===== src/rtl/ldst_pkg.sv =====
`default_nettype none
// ============================================================================
// Module   : ldst_pkg
// Purpose  : Shared definitions for the load/store path. Holds the access-size
//            encodings, the EXU request/response and data-bus packet types,
//            and the LSU state enumeration.
// Revision : 1.0 - initial release
// ============================================================================
package ldst_pkg;

    localparam int LDST_XLEN = 32;

    localparam logic [1:0] LDST_SIZE_B = 2'd0;
    localparam logic [1:0] LDST_SIZE_H = 2'd1;
    localparam logic [1:0] LDST_SIZE_W = 2'd2;

    typedef struct packed {
        logic [LDST_XLEN-1:0] addr;
        logic [LDST_XLEN-1:0] wdata;
        logic                 is_store;
        logic [1:0]           size;
        logic                 is_unsigned;
    } ldst_req_pkt_t;

    typedef struct packed {
        logic [LDST_XLEN-1:0] rdata;
        logic                 err;
    } ldst_rsp_pkt_t;

    typedef struct packed {
        logic [LDST_XLEN-1:0] addr;
        logic                 we;
        logic [LDST_XLEN-1:0] wdata;
        logic [3:0]           wstrb;
    } dbus_req_pkt_t;

    typedef struct packed {
        logic [LDST_XLEN-1:0] rdata;
        logic                 err;
    } dbus_rsp_pkt_t;

    typedef enum logic [1:0] {
        ST_IDLE = 2'd0,
        ST_REQ  = 2'd1,
        ST_WAIT = 2'd2,
        ST_RSP  = 2'd3
    } lsu_state_e;

endpackage
`default_nettype wire


===== src/rtl/lsu_lane.sv =====
`default_nettype none
// ============================================================================
// Module   : lsu_lane
// Purpose  : Combinational byte-lane logic for the LSU: store-data
//            replication, write-strobe generation, load-data extraction with
//            sign/zero extension, and misalignment detection.
// Ports    : addr_lo     - low two address bits of the access
//            size        - access size (byte/half/word)
//            is_unsigned - zero-extend load data when set
//            wdata       - raw store data from the EXU
//            bus_rdata   - raw word returned by the data bus
//            wdata_rep   - store data replicated across all lanes
//            wstrb       - byte strobes of the access (before load gating)
//            load_data   - aligned and extended load result
//            misalign    - access is not naturally aligned
// Revision : 1.0 - initial release
// ============================================================================
module lsu_lane
    import ldst_pkg::*;
(
    input  logic [1:0]  addr_lo,
    input  logic [1:0]  size,
    input  logic        is_unsigned,
    input  logic [31:0] wdata,
    input  logic [31:0] bus_rdata,
    output logic [31:0] wdata_rep,
    output logic [3:0]  wstrb,
    output logic [31:0] load_data,
    output logic        misalign
);

    logic [1:0]  off;      // effective byte offset after forced alignment
    logic [31:0] shifted;

    always_comb begin
        off       = 2'b00;
        wdata_rep = wdata;
        wstrb     = 4'b1111;
        misalign  = 1'b0;
        case (size)
            LDST_SIZE_B: begin
                off       = addr_lo;
                wdata_rep = {4{wdata[7:0]}};
                wstrb     = 4'b0001 << addr_lo;
            end
            LDST_SIZE_H: begin
                // addr[0] is ignored; the half always lands on an even lane
                off       = {addr_lo[1], 1'b0};
                wdata_rep = {2{wdata[15:0]}};
                wstrb     = 4'b0011 << {addr_lo[1], 1'b0};
                misalign  = addr_lo[0];
            end
            default: begin
                // word (size 3 never reaches the bus, so its lanes are moot)
                misalign = |addr_lo;
            end
        endcase

        shifted = bus_rdata >> {off, 3'b000};

        case (size)
            LDST_SIZE_B: load_data = {{24{~is_unsigned & shifted[7]}},  shifted[7:0]};
            LDST_SIZE_H: load_data = {{16{~is_unsigned & shifted[15]}}, shifted[15:0]};
            default:     load_data = shifted;
        endcase
    end

endmodule
`default_nettype wire


===== src/rtl/lsu.sv =====
`default_nettype none
// ============================================================================
// Module   : lsu
// Purpose  : Load/store unit. Accepts one EXU load/store at a time, issues a
//            single outstanding data-bus transaction, and returns exactly one
//            aligned/extended response per request.
// Params   : XLEN        - data/address width (must equal LDST_XLEN)
//            TIMEOUT_CYC - cycles waited for a bus response, 0 = wait forever
// Macro    : LSU_MISALIGN_TRAP_EN - misaligned half/word accesses respond
//            with err=1 and issue no bus request; otherwise they are forced
//            aligned and proceed.
// Ports    : clk, rst (async, active-high)
//            ldst_req_*  - EXU request channel (vld/rdy/pkt), LSU is responder
//            ldst_rsp_*  - EXU response channel, LSU is master
//            dbus_req_*  - data-bus request channel, LSU is master
//            dbus_rsp_*  - data-bus response channel, LSU is responder
// Revision : 1.0 - initial release
// ============================================================================
module lsu
    import ldst_pkg::*;
#(
    parameter int XLEN        = LDST_XLEN,
    parameter int TIMEOUT_CYC = 255
) (
    input  logic          clk,
    input  logic          rst,
    input  logic          ldst_req_vld,
    output logic          ldst_req_rdy,
    input  ldst_req_pkt_t ldst_req_pkt,
    output logic          ldst_rsp_vld,
    input  logic          ldst_rsp_rdy,
    output ldst_rsp_pkt_t ldst_rsp_pkt,
    output logic          dbus_req_vld,
    input  logic          dbus_req_rdy,
    output dbus_req_pkt_t dbus_req_pkt,
    input  logic          dbus_rsp_vld,
    output logic          dbus_rsp_rdy,
    input  dbus_rsp_pkt_t dbus_rsp_pkt
);

`ifdef LSU_MISALIGN_TRAP_EN
    localparam bit MISALIGN_TRAP = 1'b1;
`else
    localparam bit MISALIGN_TRAP = 1'b0;
`endif

    localparam int CNT_W = (TIMEOUT_CYC > 2) ? $clog2(TIMEOUT_CYC) : 1;

    lsu_state_e    state, state_nxt;
    ldst_req_pkt_t req_q;
    ldst_req_pkt_t lane_req;
    logic [XLEN-1:0] rsp_rdata_q;
    logic          rsp_err_q;
    logic [CNT_W-1:0] cnt_q;
    logic          timeout;
    logic          trap;
    logic [31:0]   wdata_rep;
    logic [3:0]    wstrb;
    logic [31:0]   load_data;
    logic          misalign;

    // In IDLE the lane looks at the incoming packet so the trap decision is
    // made at accept time; afterwards it works on the latched packet.
    assign lane_req = (state == ST_IDLE) ? ldst_req_pkt : req_q;

    lsu_lane u_lane (
        .addr_lo     (lane_req.addr[1:0]),
        .size        (lane_req.size),
        .is_unsigned (lane_req.is_unsigned),
        .wdata       (lane_req.wdata),
        .bus_rdata   (dbus_rsp_pkt.rdata),
        .wdata_rep   (wdata_rep),
        .wstrb       (wstrb),
        .load_data   (load_data),
        .misalign    (misalign)
    );

    // Requests answered locally without touching the bus
    assign trap = (lane_req.size == 2'd3) | (MISALIGN_TRAP & misalign);

    generate
        if (TIMEOUT_CYC != 0) begin : g_timeout
            assign timeout = (cnt_q == CNT_W'(TIMEOUT_CYC - 1));
        end else begin : g_no_timeout
            assign timeout = 1'b0;
        end
    endgenerate

    always_ff @(posedge clk or posedge rst) begin
        if (rst) begin
            state <= ST_IDLE;
        end else begin
            state <= state_nxt;
        end
    end

    // Ready signals are masked by rst so nothing transfers while in reset.
    always_comb begin
        state_nxt    = state;
        ldst_req_rdy = 1'b0;
        ldst_rsp_vld = 1'b0;
        dbus_req_vld = 1'b0;
        dbus_rsp_rdy = 1'b0;
        case (state)
            ST_IDLE: begin
                ldst_req_rdy = ~rst;
                dbus_rsp_rdy = ~rst;   // stray responses are swallowed
                if (ldst_req_vld) state_nxt = trap ? ST_RSP : ST_REQ;
            end
            ST_REQ: begin
                dbus_req_vld = 1'b1;
                dbus_rsp_rdy = ~rst;
                if (dbus_req_rdy) state_nxt = ST_WAIT;
            end
            ST_WAIT: begin
                dbus_rsp_rdy = ~rst;
                if (dbus_rsp_vld || timeout) state_nxt = ST_RSP;
            end
            ST_RSP: begin
                ldst_rsp_vld = 1'b1;
                if (ldst_rsp_rdy) state_nxt = ST_IDLE;
            end
            default: state_nxt = ST_IDLE;
        endcase
    end

    always_ff @(posedge clk or posedge rst) begin
        if (rst) begin
            req_q       <= '0;
            rsp_rdata_q <= '0;
            rsp_err_q   <= 1'b0;
            cnt_q       <= '0;
        end else begin
            case (state)
                ST_IDLE: begin
                    if (ldst_req_vld) begin
                        req_q       <= ldst_req_pkt;
                        rsp_rdata_q <= '0;
                        rsp_err_q   <= trap;
                    end
                end
                ST_REQ: begin
                    if (dbus_req_rdy) cnt_q <= '0;
                end
                ST_WAIT: begin
                    if (dbus_rsp_vld) begin
                        // Stores and bus errors return zero data
                        rsp_err_q   <= dbus_rsp_pkt.err;
                        rsp_rdata_q <= (dbus_rsp_pkt.err || req_q.is_store) ? '0 : load_data;
                    end else if (timeout) begin
                        rsp_err_q   <= 1'b1;
                        rsp_rdata_q <= '0;
                    end else begin
                        cnt_q <= cnt_q + 1'b1;
                    end
                end
                default: ;
            endcase
        end
    end

    assign ldst_rsp_pkt.rdata  = rsp_rdata_q;
    assign ldst_rsp_pkt.err    = rsp_err_q;

    assign dbus_req_pkt.addr   = {req_q.addr[XLEN-1:2], 2'b00};
    assign dbus_req_pkt.we     = req_q.is_store;
    assign dbus_req_pkt.wdata  = req_q.is_store ? wdata_rep : '0;
    assign dbus_req_pkt.wstrb  = req_q.is_store ? wstrb : 4'b0000;

endmodule
`default_nettype wire


===== config.mk =====
export PLATFORM = ihp-sg13g2
export DESIGN_NAME = lsu
export DESIGN_NICKNAME = d
export VERILOG_FILES = /design/src/rtl/ldst_pkg.sv /design/src/rtl/lsu_lane.sv /design/src/rtl/lsu.sv
export SDC_FILE = /design/constraint.sdc
export NUM_CORES = 1
export LEC_CHECK = 0
export BUFFER_PORTS_ARGS = -buffer_cell sg13g2_buf_4
export CORE_MARGIN = 25
export CORE_UTILIZATION = 50
export DETAILED_ROUTE_END_ITERATION = 7
export PLACE_DENSITY = 0.78
export SYNTH_ARGS = -nofsm -noshare
export SYNTH_HDL_FRONTEND = slang
export SYNTH_HIERARCHICAL = 1
export SYNTH_SLANG_ARGS = --single-unit

===== constraint.sdc =====
create_clock -name clk -period 3.85 [get_ports clk]
set_clock_uncertainty 0.1 [all_clocks]
set_input_delay 0.77 -clock clk [delete_from_list [all_inputs] [get_ports clk]]
set_output_delay 0.77 -clock clk [all_outputs]
set_load 0.005 [all_outputs]

==> results.md, run 1 <==
- Tap Count: 0
- DR pass1 iterations: 5
- Total Routed Length: 27400 um
- Root buf cell: buf_8
- First-pass GRT wire length: 41000 um
- Leak Pwr: 637 nW
- Gr ovfl total: 0
- Metal3 wire len: 12300 um
- Total Routing Usage GR: 8.71%
- CTS tree: built
- P_sw: 0.00168 W
- R2R cell count: 12
- # rows: 40
- Max frequency: 0.334 GHz
- Die W: 204 um
- Wl on Metal2: 14300 um
- Max-fanout violation count: 1
- VDD IR max: 4.95 mV
- Post-DP Area: 14500 um2
- DR vias: 5271
- Final nets: 987
- Setup TNS: 0 ps
- CP most frequent cell: buf_1
- Initial antenna violation count: 0
- Power share of the clock group: 15.2%
- Commonest non-fill, non-tap cells in the layout: buf_4 (210), mux2_1 (126), dfrbpq_1 (111)
- Metal4 WL: 784 um
- DP Wirelength: 23300 um
- R2R Setup Slk: 1570 ps
- Final setup viols: 0
- Vias per inst: 6.00
- Die height: 204 um
- Max Cap Violations: 0
- Failing checks: max-fanout violations
- Reg2reg start: state[0]
- Slew @ Worst Pin: 374 ps
- Io pins: 213
- Crit Reg-Reg Endpoint: rsp_rdata_q[30]
- Slew Limit Fails: 0
- Post-route cell area: 15200 um2
- Mapped Avg Cell Area: 17.8 um2
- Max_slew headroom: 85.1%
- Worst min path class: reg -> reg
- Yosys warns: 4
- Clock-pin transition on the worst setup and hold timing paths: 30 ps
- Worst Setup End Kind: primary output
- Share of post-route cells with drive strength above 1: 29.7%
- Initial core utilization: 51.1%
- Wire length per cell: 31.1 um
- Final hold vios: 0
- Setup CP Type: reg -> out
- Arr. time, crit path: 2130 ps
- DRC: 0
- Cts repair resizes: 0
- Minimum clock period: 3000 ps
- CTS max path bufs: 2
- Crit-path cells: nor2_1 > buf_1 > buf_1 > buf_1 > buf_1 > mux2_1 > a21oi_1 > o21ai_1 > and2_1 > buf_4
- Port bufs: 210
- Crit-path max FO: 8
- Largest net degree at the start of global routing: 17
- Antenna-violating nets left: 0
- Seq pwr share: 41.7%
- CP peak stage delay: 260 ps
- Gate Count Post-Synth: 667
- Sink Count: 111
- Status: finished with violations
- # fillers: 1102
- Fin crit share: 77.8%
- Total CTS buffers: 17
- Combinational power share: 43.1%
- Die area: 41600 um2
- P_int: 0.00445 W
- CTS HTree Levels: 4
- CP Launch Type: flip-flop
- # hold bufs at CTS: 0
- Vias in the first global route: 5671
- Hold path cells: 2
- Total core area: 23200 um2
- WP data required: 2980 ps
- Critical-path top delay cell: buf_1
- Power per cell area: 403 nW/um2
- RSZ-0062 raised after global routing: no
- Ant. Diodes: 0
- Most common cell after layout, fill and taps aside: buf_4
- Switching share of power: 27.4%
- Min-Delay Startpoint: rsp_rdata_q[6]
- Hold Crit Endpoint: rsp_rdata_q[6]
- Initial detailed-routing violation count: 383
- Clk Latency, worst-skew pair: 300 ps
- GPL Wtd Cong: 0.601
- # Post-CTS Setup Buffers: 0
- Mapped Area: 11900 um2
- P&R area growth vs syn: 28.2%
==> final cells by class <==
cell class	count	area [um2]	area share, %
multi-input combinational	401	5090	33.4
timing repair buffer	279	3550	23.3
sequential	111	5440	35.7
inverter	68	372	2.44
clock buffer	17	749	4.92
tie	2	14.5	0.0954
clock inverter	1	5.44	0.0358
==> worst max path at each step <==
stage                                  end       startpoint  cells after the start  slack [ps]
after floorplan                   cnt_q[0]              rst                      1         870
after global placement    dbus_req_pkt[26]  ldst_req_pkt[2]                      8        1060
after detailed placement  dbus_req_pkt[26]  ldst_req_pkt[2]                      8        1000
after CTS                 dbus_req_pkt[35]         state[0]                     10         820
after global routing      dbus_req_pkt[35]         state[0]                     10         660
final                     dbus_req_pkt[35]         state[0]                     10         850
==> critical path, delay by kind of cell, from the launching register on <==
| family | cells | cell delay [ps] |
|---|---|---|
| buffers and inverters | 5 | 1000 |
| AND/OR/NAND/NOR | 2 | 240 |
| flip-flops | 1 | 230 |
| multiplexers | 1 | 180 |
| AO/OA/AOI/OAI | 2 | 170 |
==> state kept, by name, indices dropped and copies added (netlist names) <==
name	count
cnt_q	8
dbus_req_pkt	31
state	2
rsp_err_q	1
rsp_rdata_q	32
req_q	37
==> power by group through the flow <==
stage	Combinational, W	Sequential [W]	Clock [W]
2_1_floorplan	0.00179	0.00249	0
3_3_place_gp	0.00259	0.00256	0
3_5_place_dp	0.00265	0.00257	0
4_1_cts	0.00266	0.00257	0.000949
5_1_grt	0.00286	0.00261	0.000988
6_report	0.00264	0.00256	0.000933
==> metal layers <==
layer,vias to the layer above,track usage [%],share of wire [%]
Metal2,2448,21.5,52
Metal5,-,0,0.044
Metal3,111,14.0,45
Metal1,2710,-,-
Metal4,2,0.0949,2.9
==> metrics by stage <==
| step | worst slack, ps | hold slack (ps) | power (W) | std cells | utilization, % |
|---|---|---|---|---|---|
| 2_1_floorplan | 867 | 184 | 0.00428 | 668 | - |
| 3_3_place_gp | 1060 | 192 | 0.00515 | 861 | 62.3 |
| 3_5_place_dp | 1000 | 191 | 0.00522 | 861 | 62.3 |
| 4_1_cts | 818 | 202 | 0.00618 | 879 | 65.5 |
| 5_1_grt | 656 | 219 | 0.00646 | 879 | 65.5 |
| 6_report | 854 | 199 | 0.00613 | 879 | 65.5 |
No activity file was read; power rests on OpenSTA's default activity.
==> run 2, diff against run 1 <==
--- a/config.mk
+++ b/config.mk
@@ -7,7 +7,7 @@
 export LEC_CHECK = 0
 export BUFFER_PORTS_ARGS = -buffer_cell sg13g2_buf_4
 export CORE_MARGIN = 25
-export CORE_UTILIZATION = 50
+export CORE_UTILIZATION = 48
 export DETAILED_ROUTE_END_ITERATION = 7
 export PLACE_DENSITY = 0.78
 export SYNTH_ARGS = -nofsm -noshare
==> constraint.sdc (replaced) <==
create_clock -name clk -period 2.6 [get_ports clk]
set_clock_uncertainty 0.1 [all_clocks]
set_input_delay 0.52 -clock clk [delete_from_list [all_inputs] [get_ports clk]]
set_output_delay 0.52 -clock clk [all_outputs]
set_load 0.005 [all_outputs]
==> run 2 against run 1 <==
Effect of this change:
- the flow still finishes with violations (max-fanout violations)
- critical endpoint is now dbus_req_pkt[27]
- core utilization fell by 2.6 points
- first-iteration DRC count fell by 20%
- die area rose by 3.1%
- sequential share of layout area fell by 0.072 points
- routed wire length rose by 1.7%
- register-to-register slack got worse by 940 ps
- largest cell class unchanged
- largest power group unchanged
- combinational power rose by 49%
- non-clock buffer count did not move
- via count rose by 0.47%
- total power rose by 49%
- sequential cell count did not move
- clock-buffer cell count did not move
==> results.md, run 2 (same netlist as run 1, synthesis figures left out) <==
- Status: finished with violations
- Failing checks: max-fanout violations
- First-pass GRT wire length: 41700 um (+1.7%)
- Sink Count: 111 (unchanged)
- Footprint of the multi-input gates: 5090 um2 (about the same)
- RSZ-0062 raised after global routing: no
- Final nets: 987 (unchanged)
- Arr. time, crit path: 1840 ps (-290 ps)
- Initial core utilization: 48.9% (-2.2 points)
- P_sw: 0.00250 W (+48%)
- Power per cell area: 598 nW/um2 (+48%)
- Max_slew headroom: 86.4% (+1.4 points)
- R2R Setup Slk: 630 ps (-940 ps)
- Die W: 207 um (+1.6%)
- Max reg flops: 37 (unchanged)
- GPL Wtd Cong: 0.601 (about the same)
- P_int: 0.00661 W (+49%)
- Minimum clock period: 2460 ps
- Final hold vios: 0 (unchanged)
- CP Launch Type: flip-flop
- Setup CP Type: reg -> out
- Root buf cell: buf_8
- CTS HTree Levels: 4 (unchanged)
- DRC: 0 (unchanged)
- Tap Count: 0 (unchanged)
- # fillers: 1184 (+7.4%)
- Most common cell after layout, fill and taps aside: buf_4
- Setup TNS: 0 ps (unchanged)
- Max frequency: 0.407 GHz
- Biggest register: req_q
- CTS max path bufs: 2 (unchanged)
- Die area: 42900 um2 (+3.1%)
- Worst Setup End Kind: primary output
- DR vias: 5296 (+0.47%)
- Slew Limit Fails: 0 (unchanged)
- Io pins: 213 (unchanged)
- Die height: 207 um (+1.6%)
- Clock-pin transition on the worst setup and hold timing paths: 30 ps (about the same)
- P&R area growth vs syn: 28.5%
- CTS tree: built
- Max Cap Violations: 0 (unchanged)
- Ant. Diodes: 0 (unchanged)
- VDD IR max: 9.45 mV (+91%)
- Slew @ Worst Pin: 340 ps (-34.4 ps)
- # hold bufs at CTS: 0 (unchanged)
- WP data required: 1980 ps (-1000 ps)
- Fin crit share: 94.5%
- # Post-CTS Setup Buffers: 0 (unchanged)
- Wire length per cell: 31.6 um (+1.7%)
- Switching share of power: 27.4% (about the same)
- Final setup viols: 0 (unchanged)
- Vias per inst: 6.03 (+0.47%)
- Gr ovfl total: 0 (unchanged)
- Total Routed Length: 27800 um (+1.7%)
- Vias in the first global route: 5704 (+0.58%)
- Total core area: 24300 um2 (+4.4%)
- Share of post-route cells with drive strength above 1: 30.6% (+0.91 points)
- Total CTS buffers: 17 (unchanged)
- Max-fanout violation count: 1 (unchanged)
- Initial antenna violation count: 0 (unchanged)
- Largest net degree at the start of global routing: 17 (unchanged)
- Antenna-violating nets left: 0 (unchanged)
- Clk Latency, worst-skew pair: 300 ps (about the same)
- Seq pwr share: 41.6% (about the same)
- Cts repair resizes: 0 (unchanged)
- Power share of the clock group: 15.2% (about the same)
- Crit-path max FO: 8 (unchanged)
- Worst min path class: reg -> reg
- DR pass1 iterations: 4 (-1)
- DP Wirelength: 23600 um (+1.4%)
- Combinational power share: 43.2% (about the same)
- Commonest non-fill, non-tap cells in the layout: buf_4 (210), mux2_1 (126), dfrbpq_1 (111)
- Leak Pwr: 697 nW (+9.5%)
- # rows: 41 (+2.5%)
- Initial detailed-routing violation count: 305 (-20%)
- Port bufs: 210 (unchanged)
- Reg area: 5440 um2 (unchanged)
- Total Routing Usage GR: 8.70% (about the same)
- Post-layout util: 62.9% (-2.6 points)
[run 2: metal layers]
metal   routed length [um]  track usage, %  up-vias
Metal1                   -               -     2720
Metal2               14000            21.0     2439
Metal3               12900            14.3      137
Metal4                 885           0.291        0
Metal5                   0               0        -
[run 2: worst max-delay path, cell delays in order (launching register included)]
cell      delay [ps]
dfrbpq_1         230
nor2_2           150
buf_2            170
buf_1            220
buf_1            270
mux2_1           220
mux2_1           120
and2_1            80
buf_4             70
[run 2: area by class of cell]
cell class | instances | area share, %
clock buffers | 17 | 4.91
clock inverters | 1 | 0.0357
inverters | 68 | 2.45
multi-input cells | 401 | 33.4
flip-flops and latches | 111 | 35.7
tie cells | 2 | 0.0952
repair buffers | 279 | 23.5
[run 2: worst paths after layout]
check,startpoint,to,cells past startpoint
max,state[0],dbus_req_pkt[27],8
min,rsp_rdata_q[2],rsp_rdata_q[2],2
max reg2reg,state[0],rsp_rdata_q[16],10
min reg2reg,rsp_rdata_q[2],rsp_rdata_q[2],2
max in group asynchronous,rst,rsp_rdata_q[29],5
min in group asynchronous,rst,rsp_err_q,2
[run 2: power groups by stage]
stage / combinational [W] / sequential (W) / clock (W)
6_report: 0.00394 / 0.00379 / 0.00139
5_1_grt: 0.00426 / 0.00387 / 0.00147
4_1_cts: 0.00395 / 0.00380 / 0.00142
3_5_place_dp: 0.00394 / 0.00381 / 0
3_3_place_gp: 0.00386 / 0.00379 / 0
2_1_floorplan: 0.00266 / 0.00367 / 0
[run 2: through the flow]
| step | power [W] | worst slack (ps) | instance area [um2] | hold slack (ps) | cells |
|---|---|---|---|---|---|
| 2_1_floorplan | 0.00633 | 547 | 11900 | 184 | 668 |
| 3_3_place_gp | 0.00765 | 425 | 14500 | 191 | 861 |
| 3_5_place_dp | 0.00775 | 360 | 14500 | 191 | 861 |
| 4_1_cts | 0.00917 | 23.2 | 15200 | 203 | 879 |
| 5_1_grt | 0.00960 | 29.3 | 15300 | 223 | 879 |
| 6_report | 0.00911 | 143 | 15300 | 199 | 879 |
==> run 3, diff against run 2 <==
--- a/config.mk
+++ b/config.mk
@@ -7,10 +7,10 @@
 export LEC_CHECK = 0
 export BUFFER_PORTS_ARGS = -buffer_cell sg13g2_buf_4
 export CORE_MARGIN = 25
-export CORE_UTILIZATION = 48
+export CORE_UTILIZATION = 47
 export DETAILED_ROUTE_END_ITERATION = 7
+export HOLD_SLACK_MARGIN = 0.15
 export PLACE_DENSITY = 0.78
 export SYNTH_ARGS = -nofsm -noshare
 export SYNTH_HDL_FRONTEND = slang
-export SYNTH_HIERARCHICAL = 1
 export SYNTH_SLANG_ARGS = --single-unit
==> run 3 against run 2 <==
Effect of this change:
- the flow still finishes with violations (max-fanout violations)
- synthesized cell count down 12%
- first-iteration DRC count down 0.98%
- area after synthesis down 8.7%
- critical endpoint is now dbus_req_pkt[34]
- largest cell class unchanged
- via count down 5.0%
- sequential cell count unchanged
- critical path depth down 1
- setup slack better by 120 ps
- sequential power down 3%
- highest routed layer unchanged
- clock-buffer cell count unchanged
- global-route usage up 0.18 points
==> results.md, run 3 <==
- Status: finished with violations
- Failing checks: max-fanout violations
- CP peak stage delay: 270 ps (about the same)
- Max_slew headroom: 85.8% (-0.65 points)
- CTS tree: built
- Max frequency: 0.427 GHz (+5.0%)
- P&R area growth vs syn: 33.0%
- # Post-CTS Setup Buffers: 0 (unchanged)
- Die area: 40700 um2 (-5.2%)
- Yosys warns: 1 (-3)
- Die height: 202 um (-2.6%)
- Final nets: 918 (-7.0%)
- Commonest cells post-synth: mux2_1 (115), dfrbpq_1 (111), nand2_1 (86)
- Final hold vios: 0 (unchanged)
- Gate Count Post-Synth: 590 (-12%)
- CP Launch Type: flip-flop
- CP Depth: 7 (-1)
- Clk Latency, worst-skew pair: 300 ps (about the same)
- Seq/Total Area, Yosys: 50.2%
- Wire length per cell: 33.8 um (+6.7%)
- Largest cells by area after synthesis: dfrbpq_1 (50%), mux2_1 (19%), nand2_1 (5.8%)
- CTS max path bufs: 2 (unchanged)
- Reg area: 5440 um2 (unchanged)
- Max-fanout violation count: 1 (unchanged)
- Setup TNS: 0 ps (unchanged)
- Cts repair resizes: 0 (unchanged)
- Initial detailed-routing violation count: 302 (-0.98%)
- Area share of the largest cell type after synthesis: 50.2%
- Setup CP Type: reg -> out
- Switching share of power: 26.6% (-0.87 points)
- Largest family of logic cells by synthesized area: multiplexers
- Vias in the first global route: 5378 (-5.7%)
- Footprint of the multi-input gates: 4600 um2 (-9.7%)
- Wl on Metal2: 15100 um (+7.4%)
- Leak Pwr: 621 nW (-11%)
- Distinct cells, synth: 30
- Seq pwr share: 44.1% (+2.5 points)
- Tot Pwr: 0.00831 W (-8.8%)
- P_int: 0.00610 W (-7.7%)
- Worst min path class: reg -> reg
- Worst Setup End Kind: primary output
- Arr. time, crit path: 1720 ps (-120 ps)
- Final setup viols: 0 (unchanged)
- Hold path cells: 2 (unchanged)
- RSZ-0062 raised after global routing: no
- Most common cell after layout, fill and taps aside: buf_4
- Port bufs: 210 (unchanged)
- Fin Hold WS: 187 ps (-12.3 ps)
- Die W: 202 um (-2.6%)
- Cell accounting for the most synthesized area: dfrbpq_1
- Mux share of post-synthesis cell area: 19.4%
- Share of post-route cells with drive strength above 1: 29.6% (-0.97 points)
- Combinational power share: 39.3% (-3.9 points)
- Power share of the clock group: 16.7% (+1.5 points)
- # hold bufs at CTS: 0 (unchanged)
- Biggest register: req_q
- Total CTS buffers: 17 (unchanged)
- Total core area: 22300 um2 (-8.1%)
- Tap Count: 0 (unchanged)
- Clock-pin transition on the worst setup and hold timing paths: 30 ps (about the same)
- Commonest non-fill, non-tap cells in the layout: buf_4 (211), mux2_1 (115), dfrbpq_1 (111)
- CTS HTree Levels: 4 (unchanged)
- Ant. Diodes: 0 (unchanged)
- Slew @ Worst Pin: 356 ps (+16.2 ps)
- Mapped Avg Cell Area: 18.4 um2 (+3.2%)
- # fillers: 1080 (-8.8%)
- DR vias: 5032 (-5.0%)
- Layout Cells excl Fill: 810 (-7.8%)
- Vias per inst: 6.21 (+3.1%)
- Sink Count: 111 (unchanged)
- First-pass GRT wire length: 40800 um (-2.1%)
- Crit-path cells: or2_1 > buf_2 > buf_1 > mux2_1 > a22oi_1 > a21oi_1 > buf_4
- # rows: 39 (-4.9%)
- Xor/xnor share of the synthesized area: 0%
- Max Cap Violations: 0 (unchanged)
- Mapped Area: 10800 um2 (-8.7%)
- Post-layout util: 64.7% (+1.8 points)
- Simple-gate portion of the synthesized area: 14.4%
- Root buf cell: buf_8
- Delay-heaviest family, CP: buffers and inverters
- VDD IR max: 12.1 mV (+28%)
- Worst Path Buf+Inv: 3 (-1)
- Total Routed Length: 27400 um (-1.7%)
- GPL Wtd Cong: 0.604 (+0.55%)
- Top-count cell post-synth: mux2_1
- Gr ovfl total: 0 (unchanged)
- WP data required: 1980 ps (about the same)
- Compound-Gate Fraction of Synth Area: 8.56%
- Critical-path top delay cell: dfrbpq_1
- Largest net degree at the start of global routing: 17 (unchanged)
- R2R cell count: 8 (-2)
- Slew Limit Fails: 0 (unchanged)
- Power per cell area: 577 nW/um2 (-3.5%)
- Metal4 WL: 472 um (-47%)
- Initial core utilization: 48.6% (-0.34 points)
- Initial antenna violation count: 0 (unchanged)
- Metal3 wire len: 11800 um (-8.5%)
- DRC: 0 (unchanged)
- Max reg flops: 37 (unchanged)
- P_sw: 0.00221 W (-12%)
- Io pins: 213 (unchanged)
- Crit-path max FO: 8 (unchanged)
- Antenna-violating nets left: 0 (unchanged)
- Placed cell count: 792 (-8.0%)
- DP Wirelength: 23500 um (-0.37%)
- Yosys reg bits: 111
- Minimum clock period: 2340 ps (-116 ps)
- Fin crit share: 90.0% (-4.5 points)
- Total Routing Usage GR: 8.88% (+0.18 points)
- DR pass1 iterations: 4 (unchanged)
- Main synth FF type: dfrbpq_1
[run 3: layout make-up]
| class | instances | area share, % |
|---|---|---|
| clock buffers | 17 | 5.20 |
| clock inverters | 1 | 0.0378 |
| inverters | 8 | 0.315 |
| multi-input cells | 392 | 31.9 |
| flip-flops and latches | 111 | 37.7 |
| tie cells | 2 | 0.101 |
| repair buffers | 279 | 24.7 |
[run 3: worst register-to-register path, stage by stage, from the launching register on]
cell and delay, ps:
dfrbpq_1 270, or2_1 230, buf_2 200, mux2_1 160, buf_1 220, buf_1 270, mux2_1 250, a22oi_1 110
nand2_1 90
[run 3: cells by family (layout without fill, tap and decap cells)]
kind of cell	Yosys count	in the layout
compound gates	93	93
buf+inv	86	305
flops	111	111
mux	116	116
other cells	1	2
simple gates	183	183
[run 3: power by group through the flow]
| stage | clock network [W] | registers, W | logic [W] |
|---|---|---|---|
| 3_5_place_dp | 0 | 0.00368 | 0.00327 |
| 5_1_grt | 0.00146 | 0.00373 | 0.00352 |
| 4_1_cts | 0.00141 | 0.00367 | 0.00328 |
| 6_report | 0.00138 | 0.00366 | 0.00326 |
| 2_1_floorplan | 0 | 0.00354 | 0.00195 |
| 3_3_place_gp | 0 | 0.00366 | 0.00320 |
[run 3: worst paths after layout]
path | start | endpoint | slack (ps)
max | state[1] | dbus_req_pkt[34] | 260
min | rsp_err_q | rsp_err_q | 190
max reg2reg | state[1] | rsp_rdata_q[0] | 590
min reg2reg | rsp_err_q | rsp_err_q | 190
max in group asynchronous | rst | dbus_req_pkt[65] | 1270
min in group asynchronous | rst | dbus_req_pkt[50] | 510
[run 3: layer usage]
layer | vias up | share of wire (%) | track usage [%]
Metal1 | 2561 | - | -
Metal2 | 2356 | 55 | 22.6
Metal3 | 115 | 43 | 13.8
Metal4 | 0 | 1.7 | 0
Metal5 | - | 0 | 0
[run 3: per-stage QoR]
| stage | worst slack, ps | instance area (um2) |
|---|---|---|
| floorplan | 796 | 10800 |
| global placement | 560 | 13700 |
| detailed placement | 517 | 13700 |
| CTS | 244 | 14400 |
| global route | 106 | 14400 |
| finish | 259 | 14400 |
